### src/rtl/module_result_display.sv
// Result display stage: latches quotient/remainder, converts both to BCD with a
// sequential double-dabble and drives a 4-digit multiplexed 7-segment display.
module module_result_display #(
  parameter int unsigned REFRESH_DIV = 50000,
  parameter int unsigned BLANK_LZ    = 1
) (
  input  logic       clk,
  input  logic       rst_n,
  input  logic [3:0] Q,
  input  logic [4:0] R,
  input  logic       valid,
  output logic       busy,
  output logic [3:0] an,
  output logic [6:0] seg
);

  localparam int unsigned OP_W      = 5;
  localparam int unsigned BCD_W     = 8;
  localparam int unsigned DIG_W     = 4;
  localparam int unsigned NUM_DIG   = 4;
  localparam int unsigned STEP_W    = 3;
  localparam int unsigned STEP_LAST = OP_W - 1;
  localparam int unsigned IDX_W     = 2;
  localparam int unsigned SEG_W     = 7;
  localparam int unsigned CNT_W     = (REFRESH_DIV > 1) ? $clog2(REFRESH_DIV) : 1;

  localparam logic [DIG_W-1:0] BLANK     = 4'hF;
  localparam logic [SEG_W-1:0] SEG_BLANK = 7'h7F;

  typedef enum logic {
    IDLE = 1'b0,
    CONV = 1'b1
  } state_t;

  state_t                          state_q, state_d;
  logic [OP_W-1:0]                 q_sh_q, q_sh_d;
  logic [OP_W-1:0]                 r_sh_q, r_sh_d;
  logic [BCD_W-1:0]                q_bcd_q, q_bcd_d;
  logic [BCD_W-1:0]                r_bcd_q, r_bcd_d;
  logic [STEP_W-1:0]               step_q, step_d;
  logic                            busy_q, busy_d;
  logic [NUM_DIG-1:0][DIG_W-1:0]   dig_q, dig_d;
  logic [CNT_W-1:0]                cnt_q, cnt_d;
  logic [IDX_W-1:0]                idx_q, idx_d;
  logic [NUM_DIG-1:0]              an_q, an_d;
  logic [SEG_W-1:0]                seg_q, seg_d;

  // One double-dabble step: correct nibbles >= 5, then shift in the next bit.
  function automatic logic [BCD_W-1:0] dd_step(input logic [BCD_W-1:0] bcd,
                                               input logic             in_bit);
    logic [BCD_W-1:0] adj;
    adj = bcd;
    if (bcd[3:0] >= 4'd5) adj[3:0] = bcd[3:0] + 4'd3;
    if (bcd[7:4] >= 4'd5) adj[7:4] = bcd[7:4] + 4'd3;
    return {adj[BCD_W-2:0], in_bit};
  endfunction

  function automatic logic [DIG_W-1:0] tens_code(input logic [DIG_W-1:0] t);
    logic [DIG_W-1:0] code;
    code = t;
    if ((t == 4'd0) && (BLANK_LZ != 0)) code = BLANK;
    return code;
  endfunction

  function automatic logic [SEG_W-1:0] decode(input logic [DIG_W-1:0] d);
    logic [SEG_W-1:0] s;
    case (d)
      4'd0:    s = 7'h40;
      4'd1:    s = 7'h79;
      4'd2:    s = 7'h24;
      4'd3:    s = 7'h30;
      4'd4:    s = 7'h19;
      4'd5:    s = 7'h12;
      4'd6:    s = 7'h02;
      4'd7:    s = 7'h78;
      4'd8:    s = 7'h00;
      4'd9:    s = 7'h10;
      default: s = SEG_BLANK;
    endcase
    return s;
  endfunction

  // Conversion FSM: capture on valid, five dabble steps, then commit digits.
  always_comb begin
    state_d = state_q;
    q_sh_d  = q_sh_q;
    r_sh_d  = r_sh_q;
    q_bcd_d = q_bcd_q;
    r_bcd_d = r_bcd_q;
    step_d  = step_q;
    busy_d  = 1'b0;
    dig_d   = dig_q;

    case (state_q)
      IDLE: begin
        if (valid) begin
          q_sh_d  = {1'b0, Q};
          r_sh_d  = R;
          q_bcd_d = '0;
          r_bcd_d = '0;
          step_d  = '0;
          busy_d  = 1'b1;
          state_d = CONV;
        end
      end
      CONV: begin
        q_bcd_d = dd_step(q_bcd_q, q_sh_q[OP_W-1]);
        r_bcd_d = dd_step(r_bcd_q, r_sh_q[OP_W-1]);
        q_sh_d  = {q_sh_q[OP_W-2:0], 1'b0};
        r_sh_d  = {r_sh_q[OP_W-2:0], 1'b0};
        step_d  = step_q + STEP_W'(1);
        busy_d  = 1'b1;
        if (step_q == STEP_W'(STEP_LAST)) begin
          dig_d[3] = tens_code(q_bcd_d[7:4]);
          dig_d[2] = q_bcd_d[3:0];
          dig_d[1] = tens_code(r_bcd_d[7:4]);
          dig_d[0] = r_bcd_d[3:0];
          busy_d   = 1'b0;
          state_d  = IDLE;
        end
      end
      default: state_d = IDLE;
    endcase
  end

  // Free-running digit scan; decoding uses the digit values committed this edge.
  always_comb begin
    cnt_d = cnt_q + CNT_W'(1);
    idx_d = idx_q;
    if (cnt_q == CNT_W'(REFRESH_DIV - 1)) begin
      cnt_d = '0;
      idx_d = idx_q + IDX_W'(1);
    end
    an_d  = ~(NUM_DIG'(1) << idx_d);
    seg_d = decode(dig_d[idx_d]);
  end

  always_ff @(posedge clk or negedge rst_n) begin
    if (!rst_n) begin
      state_q <= IDLE;
      q_sh_q  <= '0;
      r_sh_q  <= '0;
      q_bcd_q <= '0;
      r_bcd_q <= '0;
      step_q  <= '0;
      busy_q  <= 1'b0;
      dig_q   <= {NUM_DIG{BLANK}};
      cnt_q   <= '0;
      idx_q   <= '0;
      an_q    <= 4'b1110;
      seg_q   <= SEG_BLANK;
    end else begin
      state_q <= state_d;
      q_sh_q  <= q_sh_d;
      r_sh_q  <= r_sh_d;
      q_bcd_q <= q_bcd_d;
      r_bcd_q <= r_bcd_d;
      step_q  <= step_d;
      busy_q  <= busy_d;
      dig_q   <= dig_d;
      cnt_q   <= cnt_d;
      idx_q   <= idx_d;
      an_q    <= an_d;
      seg_q   <= seg_d;
    end
  end

  assign busy = busy_q;
  assign an   = an_q;
  assign seg  = seg_q;

endmodule
### config.mk
export PLATFORM = asap7
export DESIGN_NAME = module_result_display
export DESIGN_NICKNAME = d
export VERILOG_FILES = /design/src/rtl/module_result_display.sv
export SDC_FILE = /design/constraint.sdc
export NUM_CORES = 1
export LEC_CHECK = 0
export ABC_AREA = 1
export BUFFER_PORTS_ARGS = -buffer_cell BUFx2_ASAP7_75t_R
export CORE_MARGIN = 1.5
export CORE_UTILIZATION = 55
export CORNER = BC
export CTS_CLUSTER_SIZE = 20
export DETAILED_ROUTE_END_ITERATION = 6
export PLACE_DENSITY = 0.88
export SYNTH_ARGS = -nofsm -noshare
export SYNTH_HDL_FRONTEND = slang
export SYNTH_SLANG_ARGS = --single-unit
### constraint.sdc
# times in ps, capacitances in fF
create_clock -name clk -period 250 [get_ports clk]
set_input_delay 50 -clock clk [delete_from_list [all_inputs] [get_ports clk]]
set_output_delay 50 -clock clk [all_outputs]
set_load 2 [all_outputs]
== Word level (Yosys, flattened, before mapping) ==
Memories as Yosys holds them, arrays and structs flattened. A register that Yosys moved wholly into a read port is not among the register bits.
Index checks and enable logic that the tools add are counted.

* Bits of input ports: 12
* ROM bits: 112
* Register bits: 68
* Memories: 1
* Logic and storage cells: 63

* $add $sub $neg: 7
* Reductions and logical operators: 3
* Multiplexer cells: 28
* Equality and inequality tests: 3
* Bitwise gates (word level): 2
* Shift operators: 1
* Magnitude comparators: 5

{| class="wikitable"
|+ Memories
! name !! words !! width !! read ports !! clocked after memory_dff !! write ports !! line !! text
|-
| (name not given) || 16 || 7 || 1 || 1 || 0 || 67 || <nowiki>case (d)</nowiki>
|}

{| class="wikitable"
|+ Operators by type and width
! operator !! count
|-
| two-way mux 16 bit || 3
|-
| one-hot mux 8 bit (2 select lines) || 2
|-
| two-way mux 4 bit || 7
|-
| one-hot mux 5 bit (2 select lines) || 2
|-
| adder 16 x 1 -> 16 bit, second input constant || 1
|-
| equality test 16 bit, second input constant || 1
|-
| greater-or-equal comparator 4 x 3 -> 1 bit, second input constant || 4
|-
| two-way mux 3 bit || 5
|-
| two-way mux 5 bit || 2
|-
| adder 4 x 2 -> 4 bit, second input constant || 2
|-
| binary-select mux 4 bit (select 2 bit) || 1
|-
| zero test 4 bit || 2
|-
| two-way mux 8 bit || 1
|-
| adder 3 x 2 -> 3 bit, second input constant || 2
|-
| one-hot mux 3 bit (2 select lines) || 1
|-
| inverter 4 bit || 1
|-
| left shift 1 x 2 -> 4 bit, first input constant || 1
|-
| adder 3 x 1 -> 3 bit, second input constant || 1
|-
| equality test 3 bit, second input constant || 1
|-
| < comparator 2 x 3 -> 1 bit, second input constant || 1
|-
| adder 2 x 1 -> 2 bit, second input constant || 1
|-
| two-way mux 1 bit || 2
|-
| two-way mux 2 bit || 1
|-
| != test 2 bit, second input constant || 1
|-
| other kinds (3) || 3
|}

== Longest topological paths before layout ==
Gate-level depths: netlist (run 1).

* Word-level depth: 9
* Gate-level depth with buffers: 14

== Least setup slack after synthesis (run 1) ==
Ideal clock, no wire load.

* Path kind: register to register
* Start point: reg cnt_q[0]
* End point: reg seg_q[5], in the netlist seg[5]
* Buffers on the path: 2
* Cell stages (with the launch flop): 14
* Library setup time: 15.2 ps
* Period minus slack after synthesis: 270.7 ps
* Path slack: -20.7 ps
* Required time: 234.8 ps
* Arrival time: 255.4 ps
* Cell sequence: DFFASRHQNx1 NOR2x2 NAND3x2 NOR2x2 NAND2x2 XNOR2x2 BUFx6f NOR2x1 NAND2x1 NAND2x1 NOR2x2 AO21x2 BUFx6f OAI21x1

* Longest elaborated chain between the ends: 4

{| class="wikitable"
|+ RTL lines
! what !! line !! text
|-
| start, declared || 43 || <nowiki>logic [CNT_W-1:0] cnt_q, cnt_d;</nowiki>
|-
| start signal, assigned || 161 || <nowiki>cnt_q <= cnt_d;</nowiki>
|-
| equality test 16 bit || 130 || <nowiki>if (cnt_q == CNT_W'(REFRESH_DIV - 1)) begin</nowiki>
|-
| two-way mux 2 bit || 130 ||
|-
| binary-select mux 4 bit (select 2 bit) || 135 || <nowiki>seg_d = decode(dig_d[idx_d]);</nowiki>
|-
| two-way mux 4 bit (implied by the code) || 135 ||
|-
| end, declared || 46 || <nowiki>logic [SEG_W-1:0] seg_q, seg_d;</nowiki>
|}

No other way between the ends. The select of a mux whose other input is x is not followed.
A chain may end at the register's enable or synchronous reset.

== Worst setup path in the final report (run 1) ==
* Start point: reg cnt_q[9]
* End point: reg seg_q[0], in the netlist seg[0]

The elaborated chain is that of the path after synthesis.

==> impl_results.md, run 1 <==
- Share of cells above drive strength 1: 28.0%
- Setup WS pre-CTS: -15.0 ps
- Clock Tree Root: BUFx2
- Max Fclk: 3730 MHz
- Core Rows: 38
- Failing checks: negative setup slack
- CTS H-tree depth: 3
- Worst-Skew Late Latency: 47 ps
- CTS buffer count: 9
- Synth Instances: 421
- ANT nets after route: 0
- CTS sink cnt: 75
- Status: finished with violations
- CP Class: reg -> reg
- RSZ-0062 raised after global routing: yes
- CTS clk-pin slew, worst paths: 27 ps
- HPWL Detailed: 814 um
- Min-delay worst type: in -> async
- Seq cells post-synth: 75
- Area post-placement: 72.9 sq um
- Initial core utilization: 57.3%
- Number of fill cells: 486
- Die width: 13.6 um
- Pins over their slew limit: 0
- First drt pass iteration count: 4
- VDD IR max: 0.0104 V
- Yosys warning total: 1
- P_leak: 0.0387 uW
- Total GRT Usage: 7.32%
- Most frequent cells in the layout: DFFASRHQNx1, TIEHIx1, INVx1
- Number of antenna diodes: 0
- WP data arrival: 301 ps
- Vias: 4,072
- Final hold vios: 0
- Cell area power density: 30,700 nW/um^2
- Least-Margin Pin Slew: 93.6 ps
- Max-Cap Viols: 0
- Num ports: 24
- Worst-path fanout max: 7
- Design area: 74.9 sq um
- Avg Cell Area, Syn: 0.148 sq um
- Vias in the first global route: 3,841
- Post-synthesis instance area: 62.2 sq um
- Final setup vio count: 7
- Avg WL per Cell: 1.62 um
- Core area: 109 sq um
- Pin count of the biggest net entering global routing: 47
- IO buf count: 23
- TritonCTS clock tree: done
- Min Tclk post-route: 268 ps
- Worst path slowest cell: DFFASRHQNx1
- Global-route wire length before repair: 1.75 mm
- Final core occ: 69.0%
- Worst path max stage delay: 52 ps
- Die area: 186 sq um
- CP startpoint kind: register
- Grt ovf: 0
- Worst setup margin: -17.9 ps
- Total wire length: 1.05 mm
- Placer Congestion: 0.526
- Max Buffers Root-to-Sink: 2
- Initial DRC count: 55
- Yosys cell types: 36
- Crit-path cells: NOR2x2 > NAND3x1 > NOR2x1 > NAND2x2 > XNOR2x2 > BUFx6f > AOI21x1 > OAI21x1 > NAND2x2 > INVx4 > OAI21x1 > XOR2x1
- R2R cell count: 12
- Drc violations: 0
- Critical Path RT: 283 ps
- Die Y-Extent: 13.6 um
- Worst setup EP type: register
- Via density: 6.25
- Post-layout net count: 583
- Slew headroom: 70.8%
- Skew final: 4.22 ps
- Area grow syn2layout: 20.5%
- Sequential fraction of the synthesis area: 45.7%
- Final period util: 107%
-- metrics by stage --
step	hold slack [ps]	TNS [ps]	std cells	power, uW
global route	6.00	-170	651	2380
floorplan	24.2	-107	495	1820
CTS	11.9	-109	648	2300
global placement	38.2	-32.9	631	2000
finish	10.4	-116	651	2300
detailed placement	39.9	-83.6	631	2020
-- repair_timing --
item                       CTS  global route
gates cloned                 0             0
hold buffers                 0             0
resized for setup            2             0
setup endpoints to repair    7             7
setup buffers                2             3
pin swaps                    5             5
-- final timing paths --
check | from | to | slack, ps
setup / recovery | cnt_q[9] | seg[0] | -18
hold / removal | rst_n | cnt_q[7] | 10
hold reg to reg | dig_q[7] | dig_q[7] | 40
max in group asynchronous | rst_n | dig_q[4] | 178
setup reg to reg | cnt_q[9] | seg[0] | -18
min in group clk | R[0] | r_sh_q[0] | 14
-- metal layers --
metal  share of wire, %  vias to the layer above  wire (um)  global-route usage (%)
M7                    0                        -          0                       0
M6                    0                        0          0                       0
M5                  3.6                        0         38                    2.47
M4                  7.4                       34         78                    1.71
M3                   55                      218        581                    16.0
M2                   34                     2262        353                    15.3
M1                    -                     1558          -                       -
-- state kept, by name (all words and copies together) (netlist names), 2 cells and up --
register and count:
seg 7, an 4, r_sh_q 5, idx_q 2, q_bcd_q 8, step_q 3, q_sh_q 5, r_bcd_q 8
dig_q 16, cnt_q 16
-- synth_stat cells (all sizes together) --
master / instances / share of area (%)
INV: 77 / 5.7
DFFASRHQN: 75 / 46
NOR2: 54 / 8.3
NAND2: 37 / 5.7
AOI21: 29 / 5.4
OAI21: 22 / 4.1
XOR2: 21 / 5.4
AND2: 16 / 2.3
BUF: 16 / 2.4
AO21: 14 / 2.0
AO22: 13 / 2.7
NAND3: 9 / 2.5
AND3: 8 / 1.1
AO221: 7 / 1.6
OAI22: 7 / 1.6
OA21: 4 / 0.66
OR4: 3 / 0.49
AOI22: 2 / 0.47
NOR3: 2 / 0.52
XNOR2: 2 / 0.52
AND5: 1 / 0.19
AO32: 1 / 0.19
TIEHI: 1 / 0.070
-- layout make-up --
cell class / instances / area (sq um) / area share [%]
Timing Repair Buffer: 81 / 7.16 / 9.55
Inverter: 77 / 3.57 / 4.77
Multi-Input combinational cell: 252 / 28.8 / 38.5
Tie cell: 75 / 3.28 / 4.38
Tap cell: 76 / 2.22 / 2.96
Clock buffer: 14 / 1.39 / 1.85
Sequential cell: 75 / 28.4 / 37.9
Clock inverter: 1 / 0.0729 / 0.0973
-- worst max-delay path: cells and delay by family (launching register included) --
kind | cells | cell delay [ps]
buffers and inverters | 2 | 28
DFF | 1 | 52
AOI/OAI and AO/OA | 3 | 37
and+or+nand+nor | 5 | 78
xor gates and xnor gates | 2 | 54
-- power breakdown --
part	switching, uW	leakage, uW	internal (uW)
Clock	149	0.00106	123
Sequential	99.5	0.00841	613
Combinational	757	0.0292	557
Total	1010	0.0387	1290
-- kinds of logic (layout without fill, tap and decap cells) --
| logic type | after synthesis | after routing | synth area share [%] |
|---|---|---|---|
| AND/OR/NAND/NOR | 130 | 130 | 21.2 |
| AO/OA/AOI/OAI | 99 | 99 | 18.9 |
| buffers and inverters | 93 | 173 | 8.11 |
| flip-flops | 75 | 75 | 45.7 |
| XOR/XNOR | 23 | 23 | 5.96 |
| other | 1 | 75 | 0.0704 |
Power figures use the tool's default switching activity.
==> run 2, diff against run 1 <==
--- a/config.mk
+++ b/config.mk
@@ -7,6 +7,7 @@
 export LEC_CHECK = 0
 export ABC_AREA = 1
 export BUFFER_PORTS_ARGS = -buffer_cell BUFx2_ASAP7_75t_R
+export CORE_ASPECT_RATIO = 1.4
 export CORE_MARGIN = 1.5
 export CORE_UTILIZATION = 55
 export CORNER = BC
==> run 2 against run 1 <==
  * The flow still finishes with violations (negative setup slack)
  * Flip-flop and latch count did not move
  * Non-clock buffer count up 7
  * Sequential power rose by 0.7%
  * Clock-buffer cell count unchanged
  * Cell count rose by 3.5%
  * Core utilization fell by 0.28 points
  * Critical path type unchanged
  * Critical endpoint is now seg[1]
  * Largest power group unchanged
  * Highest routed layer unchanged
==> impl_results.md, run 2 (synthesized netlist as in run 1, its figures left out) <==
- Status: finished with violations
- Failing checks: negative setup slack
- CP bufs+invs: 1
- Clock Tree Root: BUFx4
- Design area: 76.5 sq um
- Die area: 187 sq um
- Avg WL per Cell: 1.61 um
- Min-delay worst type: in -> async
- Top Registers: cnt_q x16, dig_q x16
- Routed wl M3: 631 um
- M2 wire length: 340 um
- WL M4: 83 um
- NetSw: 1010 uW
- CTS H-tree depth: 3
- Post-layout net count: 590
- Num ports: 24
- Worst-path fanout max: 5
- Max-Cap Viols: 0
- Drc violations: 0
- Vias: 4,078
- Crit-path cells: NOR2x2 > NAND3x1 > NOR2x1 > NAND2x2 > XNOR2x2 > BUFx6f > NOR2x2 > NAND2x1 > NAND2x1 > NOR2x2 > AO21x2 > OAI21x1
- Min Tclk post-route: 262 ps
- Final setup vio count: 7
- Global-route wire length before repair: 1.88 mm
- ANT nets after route: 0
- Worst-Skew Late Latency: 47 ps
- Worst setup margin: -12.2 ps
- Share of total power in sequential cells: 30.6%
- Cell area power density: 30,700 nW/um^2
- Area grow syn2layout: 23.1%
- Core area: 111 sq um
- P_leak: 0.0400 uW
- Vias in the first global route: 4,191
- Skew final: 2.76 ps
- Core Rows: 46
- Via density: 6.05
- CP Class: reg -> reg
- Placer Congestion: 0.602
- Total wire length: 1.08 mm
- Least-Margin Pin Slew: 84.6 ps
- Clk pwr share: 13.3%
- Cell Count, Final, Fillers Out: 674
- Worst path slowest cell: DFFASRHQNx1
- First drt pass iteration count: 4
- Power Internal: 1340 uW
- CTS buffer count: 9
- Overall Power: 2350 uW
- VDD IR max: 0.00858 V
- Placed Instances: 653
- Top Family by Delay on Critical Path: simple AND/OR/NAND/NOR gates
- HPWL Detailed: 862 um
- WP data arrival: 295 ps
- Logic gate share of total power: 56.1%
- Worst setup EP type: register
- Number of antenna diodes: 0
- Sw frac: 43.0%
- CTS clk-pin slew, worst paths: 17 ps
- Pin count of the biggest net entering global routing: 25
- Grt ovf: 0
- Pins over their slew limit: 0
- Initial DRC count: 74
- R2R cell count: 12
- Worst path max stage delay: 49 ps
- Initial core utilization: 55.8%
- Worst r2r src: cnt_q[9]
- FF-to-FF setup slack: -12 ps
- Critical Path RT: 283 ps
- Die Y-Extent: 15.6 um
- CP startpoint kind: register
- Most frequent cells in the layout: DFFASRHQNx1, TIEHIx1, INVx1
- RSZ-0062 raised after global routing: yes
- Share of cells above drive strength 1: 29.0%
- TritonCTS clock tree: done
- Final period util: 105%
- Max Buffers Root-to-Sink: 2
- Max Fclk: 3810 MHz
- Top layer in use: M5
- Die width: 12.0 um
- Area post-placement: 74.0 sq um
- Worst r2r dst: seg[1]
- Total GRT Usage: 7.51%
- Final hold vios: 0
- Crit-path most repeated cell: NOR2x2
- CTS sink cnt: 75
- IO buf count: 23
- Slew headroom: 73.6%
## run 2: stage by stage
stage | hold slack [ps] | TNS [ps] | utilization (%) | worst slack (ps)
after floorplan | 24.2 | -107 | - | -17.5
final | 13.7 | -80.6 | 68.7 | -12.2
after global routing | 11.9 | -134 | 68.7 | -20.4
after CTS | 13.4 | -72.3 | 68.6 | -11.5
after detailed placement | 39.6 | -90.7 | 66.5 | -15.9
after global placement | 38.5 | -51.9 | 66.5 | -10.0
## run 2: layer usage
| layer | track usage (%) | vias up |
|---|---|---|
| M7 | 0 | - |
| M6 | 0 | 0 |
| M5 | 2.60 | 0 |
| M4 | 2.16 | 30 |
| M3 | 17.6 | 203 |
| M2 | 13.7 | 2272 |
| M1 | - | 1573 |
## run 2: cell type report
class | count | area, sq um
sequential | 75 | 28.4
inverter | 77 | 3.57
tap | 92 | 2.68
clock buffer | 14 | 1.65
fill | 524 | 34.8
tie | 75 | 3.28
multi-input combinational | 252 | 28.9
clock inverter | 1 | 0.0729
timing repair buffer | 88 | 7.95
## run 2: power by group through the flow
stage | combinational [uW] | clock (uW) | sequential, uW
after floorplan | 1110 | 0 | 710
after global placement | 1280 | 0 | 724
after detailed placement | 1310 | 0 | 727
after CTS | 1320 | 315 | 718
after global routing | 1380 | 325 | 725
final | 1320 | 312 | 718
## run 2: repair_timing
action	CTS	global route
setup buffers	5	1
pin swaps	5	4
cloned	0	0
setup endpoints to repair	7	7
endpoints found under the hold margin	0	0
hold buffers	0	0
gates resized for setup	2	1
## run 2: how the worst max path moves through the flow
stage / start / endpoint / slack, ps / cells past startpoint
2_1_floorplan: cnt_q[0] / seg[5] / -18 / 13
3_3_place_gp: cnt_q[5] / seg[4] / -10 / 14
3_5_place_dp: cnt_q[5] / seg[4] / -16 / 14
4_1_cts: cnt_q[9] / seg[1] / -11 / 12
5_1_grt: cnt_q[9] / seg[1] / -20 / 12
6_report: cnt_q[9] / seg[1] / -12 / 12
==> run 3, diff against run 2 <==
--- a/config.mk
+++ b/config.mk
@@ -13,7 +13,7 @@
 export CORNER = BC
 export CTS_CLUSTER_SIZE = 20
 export DETAILED_ROUTE_END_ITERATION = 6
-export PLACE_DENSITY = 0.88
+export PLACE_DENSITY = 0.78
 export SYNTH_ARGS = -nofsm -noshare
 export SYNTH_HDL_FRONTEND = slang
 export SYNTH_SLANG_ARGS = --single-unit
==> run 3 against run 2 <==
  * The flow still finishes with violations (negative setup slack)
  * Clock skew grew 0.59 ps
  * Sequential power is 0.6% lower
  * Worst setup slack got worse by 2.0 ps
  * Die area unchanged
==> impl_results.md, run 3 (synthesized netlist as in run 1, its figures left out) <==
- Via density: 6.00
- Skew final: 3.36 ps
- Die width: 12.0 um
- VDD IR max: 0.00920 V
- Post-layout net count: 586
- Cell area power density: 31,000 nW/um^2
- Vias: 4,026
- Final setup vio count: 7
- Critical Path RT: 283 ps
- Initial core utilization: 55.8%
- Slew headroom: 71.6%
- Failing checks: negative setup slack
- Total GRT Usage: 7.26%
- CP startpoint kind: register
- Pin count of the biggest net entering global routing: 25
- CTS buffer count: 9
- CTS H-tree depth: 3
- Area grow syn2layout: 22.7%
- Core Rows: 46
- CP Class: reg -> reg
- CTS sink cnt: 75
- Status: finished with violations
- P_leak: 0.0396 uW
- First drt pass iteration count: 3
- Number of antenna diodes: 0
- Worst setup margin: -14.2 ps
- Num ports: 24
- Worst-Skew Late Latency: 47 ps
- Min Tclk post-route: 264 ps
- Clock Tree Root: BUFx4
- Hold Buf Count CTS: 0
- Grt ovf: 0
- Die area: 187 sq um
- IO buf count: 23
- Max-Cap Viols: 0
- Most frequent cells in the layout: DFFASRHQNx1, TIEHIx1, INVx1
- WP data arrival: 297 ps
- Placed Instances: 649
- Min-delay worst type: in -> reg
- Cell Count, Final, Fillers Out: 671
- Core area: 111 sq um
- Global-route wire length before repair: 1.79 mm
- HPWL Detailed: 841 um
- Top Registers: cnt_q x16, dig_q x16
- Final core occ: 68.5%
- Die Y-Extent: 15.6 um
- RSZ-0062 raised after global routing: yes
- Vias in the first global route: 3,909
- Drc violations: 0
- Share of cells above drive strength 1: 29.0%
- Max Fclk: 3780 MHz
- Final hold vios: 0
- Least-Margin Pin Slew: 91.0 ps
- Placer Congestion: 0.558
- Avg WL per Cell: 1.58 um
- TritonCTS clock tree: done
- Max Buffers Root-to-Sink: 2
- Worst-path fanout max: 4
- Initial DRC count: 104
- Pins over their slew limit: 0
- CTS clk-pin slew, worst paths: 18 ps
- ANT nets after route: 0
- Total wire length: 1.06 mm
- Worst setup EP type: register
- Final period util: 106%
## run 3: changes by cell type in the layout (fill, tap and decap cells not counted), sizes merged
cell and delta:
INV +2, BUF -5
## run 3: worst max-delay path, stage by stage (launching register included)
cell         delay (ps)
DFFASRHQNx1          51
INVx2                10
NOR2x1                9
NAND2x1              13
NOR2x2               12
NAND2x2              14
XNOR2x2              34
BUFx6f               18
NOR2x2                9
NAND2x1               9
NAND2x1              11
NOR2x1               16
OAI21x1              20
NOR2x1               12
OAI21x1               9
## run 3: layout make-up
type	instances	area [sq um]
Inverter	77	3.60
Clock buffer	13	1.63
Sequential cell	75	28.4
Timing Repair Buffer	84	7.54
Tie cell	75	3.28
Fill cell	561	35.1
Tap cell	92	2.68
Multi-Input combinational cell	252	28.9
Clock inverter	3	0.219
## run 3: final timing paths
path | start | end | slack [ps] | cells past startpoint
setup / recovery | cnt_q[5] | seg[3] | -14 | 14
hold / removal | Q[0] | q_sh_q[0] | 13 | 2
setup reg to reg | cnt_q[5] | seg[3] | -14 | 14
hold reg to reg | dig_q[7] | dig_q[7] | 40 | 1
max in group asynchronous | rst_n | r_bcd_q[4] | 148 | 3
min in group asynchronous | rst_n | cnt_q[3] | 18 | 1
## run 3: power by group
part           switching [uW]  internal (uW)  leakage [uW]
Clock                     157            168       0.00148
Sequential               99.2            615       0.00841
Combinational             761            561        0.0297
## run 3: routing by layer
metal / vias to the layer above / global-route usage, % / wire length (um)
M1: 1566 / - / -
M2: 2281 / 13.7 / 336
M3: 166 / 17.1 / 629
M4: 13 / 2.14 / 81
M5: 0 / 1.80 / 14
M6: 0 / 0 / 0
M7: - / 0 / 0
## run 3: per-stage QoR
step,worst slack (ps),total power [uW],setup TNS (ps),instance area (sq um),hold WS [ps]
floorplan,-17.5,1820,-107,65.5,24.2
global placement,-5.75,2010,-35.0,73.6,39.1
detailed placement,-9.05,2030,-53.0,73.6,39.1
CTS,-10.6,2360,-67.5,75.8,13.3
global route,-23.1,2450,-145,76.3,10.3
finish,-14.2,2360,-82.3,76.3,13.5
## run 3: what timing repair did
item	4_1_cts	5_1_grt
gates resized for setup	4	2
setup buffers	2	4
setup endpoints to repair	7	7
pin swaps	9	7
